The PDK used here is ASAP7 with modified .lib files: the timing, capacitance and power values were changed, while the .lef, .gds and wire RC files are unchanged. All results below are for the modified .lib, and differ from what the original PDK gives.

--- src/rtl/fetch_queue_pkg.sv ---
// Shared types and helpers for the fetch queue: the stored entry layout and
// the rule that turns a fetched doubleword into an entry.
package fetch_queue_pkg;

    localparam int INSTR_W = 32;
    localparam int PC_W    = 32;

    typedef struct packed {
        logic [PC_W-1:0]      pc;         // PC of slot 0
        logic [2*INSTR_W-1:0] instr;      // [31:0] slot 0, [63:32] slot 1
        logic [1:0]           slot_v;     // per-slot valid
        logic                 prd_taken;  // prediction carried with the pair
    } fetch_entry_t;

    // A fetch to the upper word of a doubleword yields only one useful
    // instruction; it is moved into slot 0 and slot 1 is marked invalid.
    function automatic fetch_entry_t build_entry(
        input logic [PC_W-1:0]      pc,
        input logic                 prd_taken,
        input logic [2*INSTR_W-1:0] rdata
    );
        fetch_entry_t e;
        e.pc        = pc;
        e.prd_taken = prd_taken;
        if (pc[2]) begin
            e.instr  = {{INSTR_W{1'b0}}, rdata[2*INSTR_W-1:INSTR_W]};
            e.slot_v = 2'b01;
        end else begin
            e.instr  = rdata;
            e.slot_v = 2'b11;
        end
        return e;
    endfunction

endpackage

--- src/rtl/fetch_fifo_mem.sv ---
// Entry storage for the fetch queue: one synchronous write port and one
// combinational read port. Occupancy tracking lives in the parent.
module fetch_fifo_mem
    import fetch_queue_pkg::*;
#(
    parameter int DEPTH = 4,
    parameter int PTR_W = $clog2(DEPTH)
) (
    input  logic             i_clk,
    input  logic             i_we,
    input  logic [PTR_W-1:0] i_waddr,
    input  fetch_entry_t     i_wdata,
    input  logic [PTR_W-1:0] i_raddr,
    output fetch_entry_t     o_rdata
);

    fetch_entry_t r_mem [DEPTH];

    // Write the captured pair into the addressed slot.
    // NOTE: the array has no reset; an entry is only ever read after the
    // count says it was written, so clearing it would buy nothing.
    always_ff @(posedge i_clk) begin
        if (i_we) begin
            r_mem[i_waddr] <= i_wdata;
        end
    end

    assign o_rdata = r_mem[i_raddr];

endmodule

--- src/rtl/fetch_queue.sv ---
// Fetch-side instruction queue: records each IMEM request, captures the
// returned doubleword one cycle later, buffers pairs for 2-wide decode and
// throttles the next-PC stage so no returning pair is ever dropped.
module fetch_queue
    import fetch_queue_pkg::*;
#(
    parameter  int DEPTH = 4,
    localparam int PTR_W = $clog2(DEPTH)
) (
    input  logic               i_clk,
    input  logic               i_rst,
    input  logic [PC_W-1:0]    i_fetch_pc,
    input  logic               i_prd_taken,
    input  logic               i_br_miss_n,
    output logic               o_fetch_en,
    input  logic [2*INSTR_W-1:0] i_imem_rdata,
    output logic               o_dec_valid,
    input  logic               i_dec_ready,
    output logic [PC_W-1:0]    o_dec_pc,
    output logic [2*INSTR_W-1:0] o_dec_instr,
    output logic [1:0]         o_dec_slot_v,
    output logic               o_dec_prd_taken,
    output logic [PTR_W:0]     o_count
);

    localparam logic [PTR_W:0] DEPTH_C = (PTR_W+1)'(DEPTH);

    logic [PTR_W-1:0] r_wr_ptr;
    logic [PTR_W-1:0] r_rd_ptr;
    logic [PTR_W:0]   r_count;

    logic             r_inflight_v;
    logic [PC_W-1:0]  r_inflight_pc;
    logic             r_inflight_prd;

    logic             w_flush;
    logic             w_pop;
    logic             w_capture;
    logic             w_mem_we;
    logic [PTR_W:0]   w_occupancy;
    fetch_entry_t     w_wr_entry;
    fetch_entry_t     w_head;

    assign w_flush     = ~i_br_miss_n;
    assign o_dec_valid = (r_count != '0);
    assign w_pop       = o_dec_valid & i_dec_ready;
    assign w_capture   = r_inflight_v;

    // Entries held after this edge if nothing is flushed: stored pairs plus
    // the pair arriving now, minus the one decode takes. Also the next count.
    assign w_occupancy = r_count
                       + {{PTR_W{1'b0}}, r_inflight_v}
                       - {{PTR_W{1'b0}}, w_pop};

    // A write that coincides with reset or flush belongs to the wrong path.
    assign w_mem_we   = w_capture & ~w_flush & ~i_rst;
    assign w_wr_entry = build_entry(r_inflight_pc, r_inflight_prd, i_imem_rdata);

    // Allow a new request only if its pair is guaranteed a slot; a flush
    // always enables so the PC register loads the redirect target.
    always_comb begin
        // NOTE: default first so every path assigns and no latch is inferred.
        o_fetch_en = 1'b0;
        if (!i_rst) begin
            if (w_flush) begin
                o_fetch_en = 1'b1;
            end else begin
                o_fetch_en = (w_occupancy < DEPTH_C);
            end
        end
    end

    // Pointer and occupancy bookkeeping; reset and flush both empty the queue.
    always_ff @(posedge i_clk) begin
        // NOTE: non-blocking so every register here samples pre-edge values.
        if (i_rst || w_flush) begin
            r_wr_ptr <= '0;
            r_rd_ptr <= '0;
            r_count  <= '0;
        end else begin
            if (w_capture) begin
                r_wr_ptr <= r_wr_ptr + 1'b1;
            end
            if (w_pop) begin
                r_rd_ptr <= r_rd_ptr + 1'b1;
            end
            r_count <= w_occupancy;
        end
    end

    // Remember the request presented to IMEM this cycle; no request is
    // recorded while flushing because that PC is on the wrong path.
    always_ff @(posedge i_clk) begin
        if (i_rst) begin
            r_inflight_v <= 1'b0;
        end else begin
            r_inflight_v <= o_fetch_en & i_br_miss_n;
        end
        if (o_fetch_en) begin
            r_inflight_pc  <= i_fetch_pc;
            r_inflight_prd <= i_prd_taken;
        end
    end

    fetch_fifo_mem #(
        .DEPTH (DEPTH),
        .PTR_W (PTR_W)
    ) u_mem (
        .i_clk   (i_clk),
        .i_we    (w_mem_we),
        .i_waddr (r_wr_ptr),
        .i_wdata (w_wr_entry),
        .i_raddr (r_rd_ptr),
        .o_rdata (w_head)
    );

    assign o_dec_pc        = w_head.pc;
    assign o_dec_instr     = w_head.instr;
    assign o_dec_prd_taken = w_head.prd_taken;
    assign o_dec_slot_v    = o_dec_valid ? w_head.slot_v : 2'b00;
    assign o_count         = r_count;

    a_count_bound : assert property (@(posedge i_clk) disable iff (i_rst)
        r_count <= DEPTH_C);

    a_no_overflow : assert property (@(posedge i_clk) disable iff (i_rst || w_flush)
        !(w_capture && (r_count == DEPTH_C) && !w_pop));

endmodule
--- config.mk ---
export PLATFORM = asap7
export DESIGN_NAME = fetch_queue
export DESIGN_NICKNAME = d
export VERILOG_FILES = /design/src/rtl/fetch_queue_pkg.sv /design/src/rtl/fetch_fifo_mem.sv /design/src/rtl/fetch_queue.sv
export SDC_FILE = /design/constraint.sdc
export NUM_CORES = 1
export LEC_CHECK = 0
export ABC_AREA = 1
export BC_NLDM_LIB_FILES = /design/modified/asap7sc7p5t_AO_RVT_FF_nldm_211120.lib /design/modified/asap7sc7p5t_INVBUF_RVT_FF_nldm_220122.lib /design/modified/asap7sc7p5t_OA_RVT_FF_nldm_211120.lib /design/modified/asap7sc7p5t_SIMPLE_RVT_FF_nldm_211120.lib /design/modified/asap7sc7p5t_SEQ_RVT_FF_nldm_220123.lib
export CORE_ASPECT_RATIO = 0.75
export CORE_MARGIN = 2
export CORE_UTILIZATION = 70
export CORNER = BC
export CTS_BUF_LIST = BUFx8_ASAP7_75t_R
export CTS_CLUSTER_SIZE = 28
export DETAILED_ROUTE_END_ITERATION = 7
export DONT_BUFFER_PORTS = 1
export GPL_ROUTABILITY_DRIVEN = 0
export GPL_TIMING_DRIVEN = 0
export PLACE_DENSITY = 0.91
export SYNTH_ARGS = -nofsm -noshare
export SYNTH_HDL_FRONTEND = slang
export SYNTH_SLANG_ARGS = --single-unit
--- constraint.sdc ---
# times in ps, capacitances in fF
create_clock -name i_clk -period 560 [get_ports i_clk]
set_clock_uncertainty 5 [all_clocks]
set_input_delay 56 -clock i_clk [delete_from_list [all_inputs] [get_ports i_clk]]
set_output_delay 56 -clock i_clk [all_outputs]
set_load 0.5 [all_outputs]
--- asap7_excerpts/config.mk ---
# From asap7/config.mk (excerpt)
# The design's config.mk overrides what is set with ?=.
export DONT_USE_CELLS          = *x1p*_ASAP7* *xp*_ASAP7*
export DONT_USE_CELLS          += SDF* ICG*
export MIN_ROUTING_LAYER       ?= M2
export MIN_CLK_ROUTING_LAYER   ?= M4
export MAX_ROUTING_LAYER       ?= M7
--- asap7_excerpts/tech.lef ---
# From asap7/lef/asap7_tech_1x_201209.lef (excerpt)
LAYER M2
  TYPE ROUTING ;
  DIRECTION HORIZONTAL ;
  WIDTH 0.018 ;
  PITCH 0.045 0.036 ;
END M2
LAYER M3
  TYPE ROUTING ;
  DIRECTION VERTICAL ;
  PITCH 0.036 ;
  WIDTH 0.018 ;
END M3
LAYER M4
  TYPE ROUTING ;
  DIRECTION HORIZONTAL ;
  PITCH 0.048 ;
  WIDTH 0.024 ;
END M4
LAYER M5
  TYPE ROUTING ;
  DIRECTION VERTICAL ;
  PITCH 0.048 ;
  WIDTH 0.024 ;
END M5
LAYER M6
  TYPE ROUTING ;
  DIRECTION HORIZONTAL ;
  PITCH 0.064 ;
  WIDTH 0.032 ;
END M6
LAYER M7
  TYPE ROUTING ;
  DIRECTION VERTICAL ;
  PITCH 0.064 ;
  WIDTH 0.032 ;
  TYPE ROUTING ;
  DIRECTION VERTICAL ;
END M7
# From asap7/lef/asap7sc7p5t_28_R_1x_220121a.lef (excerpt)
SITE asap7sc7p5t
  CLASS CORE ;
  SIZE 0.054 BY 0.270 ;
END asap7sc7p5t
--- asap7_excerpts/setRC.tcl ---
# From asap7/setRC.tcl (excerpt)
# Resistance in kohm and capacitance in fF, per um of wire. Final timing uses extracted values instead.
set_layer_rc -layer M2 -resistance 4.62311E-02 -capacitance 1.84542E-01
set_layer_rc -layer M3 -resistance 3.63251E-02 -capacitance 1.53955E-01
set_layer_rc -layer M4 -resistance 2.03083E-02 -capacitance 1.89434E-01
set_layer_rc -layer M5 -resistance 1.93005E-02 -capacitance 1.71593E-01
set_layer_rc -layer M6 -resistance 1.18619E-02 -capacitance 1.76146E-01
set_layer_rc -layer M7 -resistance 1.25311E-02 -capacitance 1.47030E-01
set_wire_rc -signal -resistance 3.23151E-02 -capacitance 1.73323E-01
set_wire_rc -clock -resistance 5.13971E-02 -capacitance 1.44549E-01
--- asap7_excerpts/modified/cells.lib ---
/* modified .lib (not the original values) */
/* Excerpt of the modified library that the flow read. Cells: for some kinds of gate, the type with
   the most total area after synthesis of the first run. It also covers part of the worst setup path
   after layout of the first run. Some of that path's arcs have their delay table, with only the
   index points near the path's slews and loads. Of an arc's conditions, only those that set its
   delay on the path are kept. The other tables are samples, cut to their first index points. Units
   and nominal conditions, the same in each file, are given once. Other cells, attributes and tables
   are omitted. */
/* /design/modified/asap7sc7p5t_AO_RVT_FF_nldm_211120.lib (modified) */
library (asap7sc7p5t_AO_RVT_FF_nldm_211120) {
  delay_model : table_lookup;
  capacitive_load_unit (1,ff);
  leakage_power_unit : "1pW";
  time_unit : "1ps";
  voltage_unit : "1V";
  nom_voltage : 0.77;
  lu_table_template (delay_template_7x7_x1) {
    variable_1 : input_net_transition;
    variable_2 : total_output_net_capacitance;
  }
  power_lut_template (power_template_7x7_x1) {
    variable_1 : input_transition_time;
    variable_2 : total_output_net_capacitance;
  }
  cell (AO21x1_ASAP7_75t_R) {
    area : 0.08748;
    leakage_power () {
      value : 91.0368;
    }
    pin (Y) {
      direction : output;
      function : "(A1 * A2) + (B)";
      timing () {
        related_pin : "A1";
        timing_sense : positive_unate;
        timing_type : combinational;
        cell_rise (delay_template_7x7_x1) {
          index_1 ("5, 10, 20");
          index_2 ("0.72, 1.44, 2.88");
          values ( \
            "10.8288, 12.8265, 16.4047", \
            "11.5999, 13.6008, 17.1743", \
            "12.8765, 14.9141, 18.5255" \
          );
        }
      }
      internal_power () {
        related_pin : "B";
        when : "(!A1 * !A2)";
        rise_power (power_template_7x7_x1) {
          index_1 ("5, 10");
          index_2 ("0.72, 1.44, 2.88");
          values ( \
            "0.133282, 0.139553, 0.14499", \
            "0.126883, 0.132042, 0.13767" \
          );
        }
      }
    }
    pin (A1) {
      direction : input;
      capacitance : 0.868011;
    }
    pin (A2) {
      direction : input;
      capacitance : 0.887842;
    }
    pin (B) {
      direction : input;
      capacitance : 0.888248;
    }
  }
}
/* /design/modified/asap7sc7p5t_INVBUF_RVT_FF_nldm_220122.lib (modified) */
library (asap7sc7p5t_INVBUF_RVT_FF_nldm_211120) {
  lu_table_template (delay_template_7x7_x1) {
    variable_1 : input_net_transition;
    variable_2 : total_output_net_capacitance;
  }
  cell (BUFx2_ASAP7_75t_R) {
    area : 0.0729;
    leakage_power () {
      value : 94.8067;
    }
    pin (Y) {
      direction : output;
      function : "A";
      timing () {
        related_pin : "A";
        timing_sense : positive_unate;
        timing_type : combinational;
        cell_rise (delay_template_7x7_x1) {
          index_1 ("5, 10");
          index_2 ("1.44, 2.88, 5.76");
          values ( \
            "11.5497, 13.6312, 17.3222", \
            "12.9375, 15.0137, 18.7069" \
          );
        }
      }
    }
    pin (A) {
      direction : input;
      capacitance : 0.744384;
    }
  }
  cell (INVx1_ASAP7_75t_R) {
    area : 0.04374;
    leakage_power () {
      value : 71.1033;
    }
    pin (Y) {
      direction : output;
      function : "!A";
      timing () {
        related_pin : "A";
        timing_sense : negative_unate;
        timing_type : combinational;
        cell_fall (delay_template_7x7_x1) {
          index_1 ("40, 80, 160");
          index_2 ("0.72, 1.44");
          values ( \
            "8.50943, 11.8452", \
            "10.5616, 15.0377", \
            "12.7799, 18.7505" \
          );
        }
      }
    }
    pin (A) {
      direction : input;
      capacitance : 0.881994;
    }
  }
}
/* /design/modified/asap7sc7p5t_OA_RVT_FF_nldm_211120.lib (modified) */
library (asap7sc7p5t_OA_RVT_FF_nldm_211120) {
  lu_table_template (delay_template_7x7_x1) {
    variable_1 : input_net_transition;
    variable_2 : total_output_net_capacitance;
  }
  power_lut_template (power_template_7x7_x1) {
    variable_1 : input_transition_time;
    variable_2 : total_output_net_capacitance;
  }
  cell (OAI21x1_ASAP7_75t_R) {
    area : 0.11664;
    leakage_power () {
      value : 145.604;
    }
    pin (Y) {
      direction : output;
      function : "(!A1 * !A2) + (!B)";
      timing () {
        related_pin : "A2";
        timing_sense : negative_unate;
        timing_type : combinational;
        cell_rise (delay_template_7x7_x1) {
          index_1 ("10, 20, 40");
          index_2 ("2.88, 5.76, 11.52");
          values ( \
            "9.65577, 14.5752, 24.3725", \
            "11.2619, 16.2055, 26.0029", \
            "13.7842, 19.292, 29.1171" \
          );
        }
      }
      internal_power () {
        related_pin : "B";
        when : "(!A1 * A2)";
        rise_power (power_template_7x7_x1) {
          index_1 ("5, 10, 20");
          index_2 ("0.72, 1.44, 2.88");
          values ( \
            "0.497647, 0.50727, 0.520653", \
            "0.486119, 0.491925, 0.504194", \
            "0.486257, 0.490663, 0.495254" \
          );
        }
      }
    }
    pin (A1) {
      direction : input;
      capacitance : 1.26399;
    }
    pin (A2) {
      direction : input;
      capacitance : 1.1005;
    }
    pin (B) {
      direction : input;
      capacitance : 1.40647;
    }
  }
}
/* /design/modified/asap7sc7p5t_SIMPLE_RVT_FF_nldm_211120.lib (modified) */
library (asap7sc7p5t_SIMPLE_RVT_FF_nldm_250407) {
  lu_table_template (delay_template_7x7) {
    variable_1 : input_net_transition;
    variable_2 : total_output_net_capacitance;
  }
  cell (AND2x2_ASAP7_75t_R) {
    area : 0.08748;
    cell_leakage_power : 173.64;
    leakage_power () {
      value : 173.64;
    }
    pin (Y) {
      direction : output;
      function : "(A * B)";
      timing () {
        related_pin : "A";
        timing_sense : positive_unate;
        timing_type : combinational;
        cell_rise (delay_template_7x7) {
          index_1 ("5, 10");
          index_2 ("1.44, 2.88");
          values ( \
            "10.8483, 12.7058", \
            "11.5723, 13.4281" \
          );
        }
      }
    }
    pin (A) {
      direction : input;
      capacitance : 0.639046;
    }
    pin (B) {
      direction : input;
      capacitance : 0.652022;
    }
  }
  cell (FAx1_ASAP7_75t_R) {
    area : 0.20412;
    cell_leakage_power : 306.857;
    leakage_power () {
      value : 306.857;
    }
    pin (CON) {
      direction : output;
      function : "(!A * !B) + (!A * !CI) + (!B * !CI)";
      timing () {
        related_pin : "B";
        timing_sense : negative_unate;
        timing_type : combinational;
        when : "(!A * CI)";
        cell_rise (delay_template_7x7) {
          index_1 ("5, 10, 20");
          index_2 ("2.88, 5.76");
          values ( \
            "21.0378, 32.8162", \
            "22.1946, 34.027", \
            "24.5974, 36.4969" \
          );
        }
      }
    }
    pin (SN) {
      direction : output;
      function : "(A * B * !CI) + (A * !B * CI) + (!A * B * CI) + (!A * !B * !CI)";
    }
    pin (A) {
      direction : input;
      capacitance : 1.96155;
    }
    pin (B) {
      direction : input;
      capacitance : 2.1523;
    }
    pin (CI) {
      direction : input;
      capacitance : 1.58524;
    }
  }
  cell (NAND2x1_ASAP7_75t_R) {
    area : 0.08748;
    cell_leakage_power : 90.5483;
    leakage_power () {
      value : 90.5483;
    }
    pin (Y) {
      direction : output;
      function : "(!A) + (!B)";
      timing () {
        related_pin : "B";
        timing_sense : negative_unate;
        timing_type : combinational;
        cell_fall (delay_template_7x7) {
          index_1 ("20, 40, 80");
          index_2 ("0.72, 1.44, 2.88");
          values ( \
            "7.97806, 10.5562, 14.6532", \
            "9.55468, 13.0146, 18.4339", \
            "11.1219, 15.5918, 22.8605" \
          );
        }
      }
    }
    pin (A) {
      direction : input;
      capacitance : 1.4782;
    }
    pin (B) {
      direction : input;
      capacitance : 1.48035;
    }
  }
  cell (NOR2x1_ASAP7_75t_R) {
    area : 0.08748;
    cell_leakage_power : 97.2505;
    leakage_power () {
      value : 97.2505;
    }
    pin (Y) {
      direction : output;
      function : "(!A * !B)";
      timing () {
        related_pin : "B";
        timing_sense : negative_unate;
        timing_type : combinational;
        cell_fall (delay_template_7x7) {
          index_1 ("10, 20, 40, 80");
          index_2 ("0.72, 1.44, 2.88, 5.76, 11.52");
          values ( \
            "5.03656, 6.44135, 8.93123, 13.7597, 23.2753", \
            "6.25531, 8.11281, 11.0833, 15.983, 25.5328", \
            "7.8925, 10.307, 14.2053, 20.2734, 30.09", \
            "10.0584, 13.235, 18.3596, 26.3989, 38.6651" \
          );
        }
      }
    }
    pin (A) {
      direction : input;
      capacitance : 1.32912;
    }
    pin (B) {
      direction : input;
      capacitance : 1.34711;
    }
  }
  cell (OR2x2_ASAP7_75t_R) {
    area : 0.08748;
    cell_leakage_power : 206.122;
    leakage_power () {
      value : 206.122;
    }
    pin (Y) {
      direction : output;
      function : "(A) + (B)";
      timing () {
        related_pin : "A";
        timing_sense : positive_unate;
        timing_type : combinational;
        cell_rise (delay_template_7x7) {
          index_1 ("5, 10, 20");
          index_2 ("1.44, 2.88, 5.76");
          values ( \
            "15.7121, 18.3029, 22.8702", \
            "17.4288, 20.013, 24.5887", \
            "20.6645, 23.2485, 27.8122" \
          );
        }
      }
    }
    pin (A) {
      direction : input;
      capacitance : 0.62579;
    }
    pin (B) {
      direction : input;
      capacitance : 0.623526;
    }
  }
}
/* /design/modified/asap7sc7p5t_SEQ_RVT_FF_nldm_220123.lib (modified) */
library (asap7sc7p5t_SEQ_RVT_FF_nldm_220123) {
  lu_table_template (delay_template_7x7) {
    variable_1 : input_net_transition;
    variable_2 : total_output_net_capacitance;
  }
  power_lut_template (passive_power_template_7x1) {
    variable_1 : input_transition_time;
  }
  cell (DFFHQNx1_ASAP7_75t_R) {
    area : 0.2916;
    leakage_power () {
      value : 186.866;
    }
    pin (QN) {
      direction : output;
      function : "IQN";
      timing () {
        related_pin : "CLK";
        timing_sense : non_unate;
        timing_type : rising_edge;
        cell_rise (delay_template_7x7) {
          index_1 ("5, 10, 20, 40");
          index_2 ("2.88, 5.76, 11.52, 23.04");
          values ( \
            "40.8316, 49.5835, 64.9035, 94.0935", \
            "42.3093, 51.0809, 66.4135, 95.5925", \
            "44.8039, 53.5572, 68.876, 98.064", \
            "48.3655, 57.1178, 72.4363, 101.628" \
          );
        }
      }
    }
    pin (CLK) {
      direction : input;
      capacitance : 0.668173;
      internal_power () {
        when : "(!D * !QN)";
        fall_power (passive_power_template_7x1) {
          index_1 ("5, 10");
          values ( \
            "0.868626, 0.861615" \
          );
        }
      }
    }
    pin (D) {
      direction : input;
      capacitance : 0.795328;
    }
    ff (IQN,IQNN) {
      clocked_on : "CLK";
      next_state : "!D";
    }
  }
}
(results with the modified .lib)
Word level (Yosys, flattened, before mapping)
Memories as Yosys holds them, arrays and structs flattened. A register that Yosys moved wholly into a read port is not among the register bits.
Cells that the tools add are included.

word-level totals
  output and inout port bits = 104
  input port bits = 101
  register bits after elaboration = 41
  memory bits (writable) = 396
  memories kept = 1
  word-level logic and storage cells = 28

cells by class
  magnitude comparators = 1
  reductions and logical operators = 2
  add/sub/neg operators = 4
  bitwise logic cells = 6
  mux-type cells = 8

memory list
  memory       depth  bits a word  read ports  clocked after Yosys merged registers in  wr ports  RTL line              text
  u_mem.r_mem  4      99           1           1                                        1         fetch_fifo_mem.sv:17  fetch_entry_t r_mem [DEPTH];

operators by type and width
  kind                                                           number
  66-bit 2-to-1 mux                                              1
  2-bit 2-to-1 mux                                               3
  2-bit by 1-bit adder with 2-bit output, second input constant  2
  1-bit AND                                                      4
  1-bit 2-to-1 mux                                               4
  3-bit by 1-bit adder with 3-bit output                         1
  3-bit less-than comparator, second input constant              1
  3-bit nonzero test                                             1
  3-bit by 1-bit subtractor with 3-bit output                    1
  1-bit NOT                                                      2
  1-bit logical OR                                               1

Logic depth before layout (Yosys ltp)
Gate-level depths: netlist of the first run.

  depth in word-level cells = 7
  gate-level depth with buffers = 13
  mapped depth without buffers = 11

Cells and area by module
A second synthesis of the first run with hierarchy kept.

unflattened totals
  cell total of the unflattened synthesis = 2791
  area, all modules = 370.624 um^2

modules (own cells, without submodules)
  module          instances  area an instance (um^2)  cells an instance  sequential area each (um^2)
  fetch_fifo_mem  1          332.249                  2444               115.474
  fetch_queue     1          38.375                   347                11.956

Worst setup path before layout of the first run
Ideal clock, no wire load.

  kind = reg2out
  from = register r_count[1] (netlist: o_count[1])
  to = output port o_fetch_en
  data arrival time = 179.0 ps
  cell stages (with the launch flop) = 12
  path slack = 320.0 ps
  cells stage by stage = DFFHQNx1 > NAND2x1 > OAI21x1 > NOR2x1 > NOR2x1 > NOR2x1 > FAx1 > OAI21x1 > INVx1 > NOR2x1 > OAI21x1 > INVx1

between the ends
  cells in the longest elaborated chain, start to end = 6
  elaborated cells on any way between the ends = 7

RTL lines
  item                                                                            RTL line           text
  start: declaration                                                              fetch_queue.sv:30  logic [PTR_W:0] r_count;
  start signal: assignment                                                        fetch_queue.sv:87  r_count <= w_occupancy;
  branches (longest 2 deep; another with 3-bit by 1-bit adder with 3-bit output)  --
  3-bit by 1-bit subtractor with 3-bit output *                                   fetch_queue.sv:53  - {{PTR_W{1'b0}}, w_pop};
  3-bit less-than comparator *                                                    fetch_queue.sv:68  o_fetch_en = (w_occupancy < DEPTH_C);
  1-bit 2-to-1 mux *                                                              fetch_queue.sv:65  if (w_flush) begin
  1-bit 2-to-1 mux *                                                              fetch_queue.sv:64  if (!i_rst) begin
  end: declaration                                                                fetch_queue.sv:15  output logic o_fetch_en,

Mark *: on every way between the ends.

Final worst setup path of the first run
Same ends and word-level chain as after synthesis.

The excerpt's cells in the synthesized netlist of the first run
instances and area
  cell                          number  area of all instances (um^2)
  DFFHQNx1                      435     126.846
  AO21x1                        681     59.574
  OAI21x1                       461     53.771
  BUFx2                         182     13.268
  NAND2x1                       131     11.460
  NOR2x1                        113     9.885
  INVx1                         186     8.136
  AND2x2                        36      3.149
  FAx1                          1       0.204
  OR2x2                         1       0.087
  types not in the excerpt (9)  77      8.223
  all cells                     2304    294.603

Slew, load and delay along the final worst setup path of the first run
With extracted wires. A load is pins plus wire; the timer also models wire resistance, so a delay can differ from the table's value at that load.

start of the path
  kind = reg2out
  clock arrival at the launching flip-flop = 61.3 ps

arc by arc
  cell      timing arc  transitions  wire delay to the input (ps)  input transition (ps)  fanout  load capacitance (fF)  cell delay (ps)  output arrival (ps)
  DFFHQNx1  CLK->QN     rise->rise   0.0                           13.4                   6       7.62                   56.5             117.8
  NAND2x1   B->Y        rise->fall   0.9                           52.0                   1       1.21                   12.6             131.2
  OAI21x1   A2->Y       fall->rise   0.1                           17.4                   3       3.98                   12.6             143.9
  NOR2x1    B->Y        rise->fall   0.2                           20.5                   2       2.54                   10.3             154.4
  NOR2x1    A->Y        fall->rise   0.3                           15.6                   3       3.38                   11.6             166.4
  NOR2x1    B->Y        rise->fall   0.1                           17.0                   1       2.30                   9.2              175.7
  FAx1      B->CON      fall->rise   0.2                           15.8                   2       3.42                   25.7             201.6
  OAI21x1   B->Y        rise->fall   0.3                           45.7                   1       1.13                   9.4              211.4
  INVx1     A->Y        fall->rise   0.1                           11.3                   2       2.20                   10.1             221.6
  NOR2x1    B->Y        rise->fall   0.2                           14.7                   3       3.30                   10.5             232.3
  OAI21x1   A2->Y       fall->rise   0.2                           15.8                   7       9.06                   20.4             252.9
  INVx1     A->Y        rise->fall   2.0                           40.8                   1       0.69                   8.4              263.4

at the end point
  data arrival time = 263.4 ps
  data required time = 499.0 ps
  path slack = 235.6 ps

(results with the modified .lib)
==> flow_summary.toml, run 1 <==
[cts]
ctsHtreeMaxLevel = 2
cts_max_path_buffers = 3
clk_pin_slew_ps = 13
clock_sinks = 435
root_buffer = "BUFx8"
insertion_delay_ps = 62
cts_buffers = 43
cts_setup_buffers = 0
cts_tree = "done"

[placed_design]
place_ws_ps = 302
dpl.hpwl_um = 5380
place_area_um2 = 298
port_buffers = 0

[floorplanning]
die_x_um = 27.7
fp.dieH_um = 21.8
num_io_pins = 205
die_area_um2 = 603
design.core.area_um2 = 414
start_util_pct = 71.1
std_cell_rows = 65

[sta]
tightest_slew_ps = 83.6
fin_tns_setup_ps = 0
setup_viol = 0
slew_viol_final = 0
whs_ps = 1.31
grt_setup_unrepaired = "false"
finalHoldViolations = 0
max_freq_mhz = 3080
maxSlewHeadroom_pct = 73.9
finalCritPeriodShare_pct = 57.9
timing.final.ws_setup_ps = 236
fin_crit_ps = 324

[critical_path]
critPathArrivalTime_ps = 263
path_buf_inv = 2
cp.required_ps = 499
critPathKind = "flip-flop to output port"
cp_slowest_stage_delay_ps = 57
critPathTopFamily = "flip-flops"
cp-end-kind = "output port"
cp_common_cell = "NOR2x1"
cp_max_fo = 7
slowest_stage = "DFFHQNx1"
crit_path_start_kind = "flip-flop"
crit_chain = "NAND2x1 > OAI21x1 > NOR2x1 > NOR2x1 > NOR2x1 > FAx1 > OAI21x1 > INVx1 > NOR2x1 > OAI21x1 > INVx1"

[logic_synthesis]
ys_seq_area_share_pct = 43.1
syn_area_um2 = 295
syn_avg_cell_area_um2 = 0.128
synth_cells = 2304
yosysUniqueCellTypes = 19
ys_ff_latch = 435
synth.net_count = 2406
yosysWarnings = 1

[hold_path]
min_path_type = "primary input to flip-flop"

[grt]
grt_usage_pct = 13.9
grt_pass1_vias = 19958
grt_max_degree = 14
grt_pass1_wl_um = 10800
grt_overflow = 0

[layout]
final-seq-area_um2 = 127
antenna_cells = 0
fin_nets = 2554
drive_above_1_share_pct = 16.5
fillers = 1921
postLayoutCellArea_um2 = 316
multi_input_area_um2 = 144
flow.area_growth_from_synthesis_pct = 7.13

[route]
routed_wl_um = 7140
wire_per_inst_um = 2.74
drtIter0Drc = 464
avgViaCountPerCell = 8.41
via_count = 21933
drc = 0
first_pass_iters = 4
ant_nets = 0

[pwr]
vdd_drop_max_mv = 3.38
p_leak_nw = 255
powerDensity_nw_per_um2 = 11200

[run_status]
outcome = "finished clean"

[flow_run]
max-cap-violations = 0
==> logic make-up (layout without fill, tap and decap cells) <==
logic type,after synthesis,in the layout,synth area share [%]
simple gates,290,290,8.64
buf+inv,393,566,8.10
compound gates,1185,1185,40.1
flops,435,435,43.1
fa+ha+maj,1,1,0.0693
==> cell type report <==
type	instances	area share [%]
multi-input combinational	1476	45.6
clock buffer	50	2.77
sequential	435	40.2
timing repair buffer	103	2.38
clock inverter	20	0.300
inverter	190	2.67
tap	130	1.20
buffer	203	4.89
==> metal layers <==
metal / up-vias / wire [µm] / GRT usage, %
M7: - / 0 / 0
M4: 297 / 1220 / 5.10
M5: 2 / 313 / 3.61
M3: 1964 / 3350 / 27.6
M2: 11640 / 2250 / 31.7
M1: 8030 / - / -
M6: 0 / 1 / 0
==> stage by stage <==
stage,instances,util [%],power [mW]
floorplan,2304,-,2.58
global placement,2434,72.1,2.67
detailed placement,2434,72.1,2.68
CTS,2603,76.1,3.52
global route,2607,76.2,3.60
finish,2607,76.2,3.53
==> synthesized netlist by cell type <==
library cell  instances  area share (%)
NOR2x1              113             3.4
OAI21x1             461              18
AND3x1                8            0.24
BUFx6f                5            0.25
FAx1                  1           0.069
AO21x1              681              20
INVx6                 1           0.040
BUFx4f                1           0.040
INVx2                 3           0.059
BUFx2               182             4.5
AND2x2               36             1.1
INVx1               186             2.8
BUFx3                15            0.45
OR2x2                 1           0.030
NAND2x1             131             3.9
AOI21x1              36             1.4
DFFHQNx1            435              43
OA21x2                7            0.24
NOR3x1                1           0.054
==> state kept, by name (all words and copies together), names as in the netlist, named ones only <==
name	count
r_inflight_v	1
r_inflight_pc	32
u_mem.r_mem	392
r_inflight_prd	1
o_count	3
r_wr_ptr	2
r_rd_ptr	2
==> power breakdown <==
part / switching (mW) / internal [mW]
sequential: 0.116 / 1.71
combinational: 0.489 / 0.344
clock: 0.488 / 0.380
==> cell usage in the layout, fill, tap and decap left out <==
cell type  instances
AOI21x1           36
BUFx6f             5
NOR2x1           113
OR2x2              1
BUFx3             15
OAI21x1          461
DFFHQNx1         435
NOR3x1             1
INVx2              8
NAND2x1          131
OA21x2             7
AO21x1           681
INVx1            201
AND3x1             8
AND2x2            36
BUFx8             50
BUFx2            285
INVx6              1
BUFx4f             1
FAx1               1
==> what timing repair did <==
| action | CTS | global route |
|---|---|---|
| gates resized for setup | 0 | 0 |
| hold buffers | 99 | 4 |
| endpoints found under the hold margin | 193 | 4 |
==> path summary, 6_finish.rpt <==
kind	start	to	slack (ps)	cells past startpoint
hold / removal	i_imem_rdata[45]	u_mem.r_mem[1][16]	1	2
setup reg to reg	o_count[1]	r_inflight_pc[5]	303	13
setup / recovery	o_count[1]	o_fetch_en	236	11
hold reg to reg	r_inflight_pc[21]	u_mem.r_mem[0][88]	25	1
Note: power is estimated with default switching activity, not from simulation.
==> run 2, diff against run 1 <==
Settings changed: CORE_UTILIZATION 70 to 59, PLACE_DENSITY 0.91 to 0.82.
Clock period 560 ps to 260 ps, I/O delays scaled along.
(results with the modified .lib)
==> flow_summary.toml, run 2 (same netlist as run 1, synthesis figures left out) <==
[run_status]
outcome = "finished clean"

[placed_design]
dpl.hpwl_um = 5600
place_ws_ps = 5.77
port_buffers = 0

[layout]
drive_above_1_share_pct = 27.4
largest_reg_flops = 392
final_common_cell = "AO21x1"
antenna_cells = 0
final_cell_mix = "AO21x1 (681), BUFx2 (611), OAI21x1 (461), DFFHQNx1 (432), INVx1 (198)"
flow.area_growth_from_synthesis_pct = 17.1
final_util_pct = 70.0
fin_nets = 2911
max_flop_register = "u_mem.r_mem"

[cts]
clock_sinks = 435
ctsHtreeMaxLevel = 2
insertion_delay_ps = 64
root_buffer = "BUFx8"
clk_pin_slew_ps = 14
cts_max_path_buffers = 3
cts_tree = "done"
cts_buffers = 44

[floorplanning]
fp.dieH_um = 23.4
start_util_pct = 59.8
design.core.area_um2 = 493
die_x_um = 29.8
die_area_um2 = 696
std_cell_rows = 71
num_io_pins = 205

[critical_path]
cp.required_ps = 229
r2r_cells = 14
timing.rr.end = "r_inflight_pc[24]"
critPathKind = "flip-flop to output port"
crit_path_start_kind = "flip-flop"
cp_max_fo = 4
worstSetupStartpoint = "o_count[2]"
r2r-start = "o_count[2]"
r2r_slack_ps = 12
critPathArrivalTime_ps = 227
cp-end-kind = "output port"

[route]
routed_wl_um = 8070
drtIter0Drc = 445
avgViaCountPerCell = 7.96
drc = 0
ant_nets = 0
via_count = 24022
first_pass_iters = 4
wire_per_inst_um = 2.67

[sta]
timing.final.ws_setup_ps = 2.33
fin_crit_ps = 258
setup_viol = 0
maxSlewHeadroom_pct = 71.4
finalHoldViolations = 0
max_freq_mhz = 3880
grt_setup_unrepaired = "true"
finalCritPeriodShare_pct = 99.1
slew_viol_final = 0
tightest_slew_ps = 91.6

[grt]
grt_pass1_wl_um = 12100
grt_pass1_vias = 21684
grt_overflow = 0
grt_max_degree = 14
grt_usage_pct = 13.6

[hold_path]
min_path_type = "primary input to flip-flop"
min_to = "u_mem.r_mem[3][29]"
min_path_cells = 6
hold_start = "i_imem_rdata[26]"

[flow_run]
max-cap-violations = 0

[pwr]
powerDensity_nw_per_um2 = 23100
p_leak_nw = 277
vdd_drop_max_mv = 6.70
## run 2: through the flow
step | instances | hold WS [ps] | setup TNS [ps] | area (µm²) | total power [mW]
after floorplan | 2304 | 20.5 | 0 | 295 | 5.57
after global placement | 2482 | 20.8 | 0 | 300 | 5.77
after detailed placement | 2482 | 20.9 | 0 | 300 | 5.80
after CTS | 3015 | 0.670 | 0 | 344 | 7.94
after global routing | 3017 | 1.13 | -7.50 | 345 | 8.13
final | 3017 | 2.09 | 0 | 345 | 7.96
## run 2: worst max path at each step
stage	to	slack (ps)	cells after the start
finish	o_fetch_en	2	11
global route	o_fetch_en	-6	11
CTS	o_dec_pc[15]	1	6
detailed placement	r_inflight_pc[23]	6	13
global placement	r_inflight_pc[23]	9	13
floorplan	r_inflight_pc[2]	27	13
## run 2: cell type report
| class | instances | area, µm² |
|---|---|---|
| clock inverter | 23 | 1.18 |
| timing repair buffer | 459 | 33.6 |
| buffer | 203 | 16.4 |
| inverter | 190 | 8.54 |
| clock buffer | 53 | 9.27 |
| tap | 178 | 5.19 |
| sequential | 435 | 127 |
| multi-input combinational | 1476 | 144 |
| fill | 2218 | 148 |
## run 2: per-layer routing
metal,up-vias,GRT usage [%],routed length [µm]
M5,4,3.05,303
M7,-,0,0
M6,0,0.0782,5
M3,2230,27.4,3800
M1,8749,-,-
M4,298,5.08,1360
M2,12741,30.7,2600
## run 2: worst max-delay path, stage by stage (launching register included)
cell and delay (ps):
DFFHQNx2 47, NAND2x1 10, OAI21x1 10, NOR2x1 10
NOR2x1 9, NOR2x1 7, FAx1 24, OAI21x1 11
INVx2 8, NOR2x1 8, OAI21x1 9, INVx1 6
## run 2: power breakdown
group          internal (mW)  switching (mW)  total [mW]
clock                  0.873            1.09        1.96
combinational          0.908            1.15        2.06
sequential              3.68           0.253        3.93
## run 2: what timing repair did
action | CTS | global route
endpoints found under the hold margin | 299 | 0
hold buffers | 450 | 0
gates resized for setup | 36 | 15
gates cloned | 0 | 0
setup buffers | 7 | 2
pin swaps | 4 | 6
endpoints found under the setup margin | 99 | 40
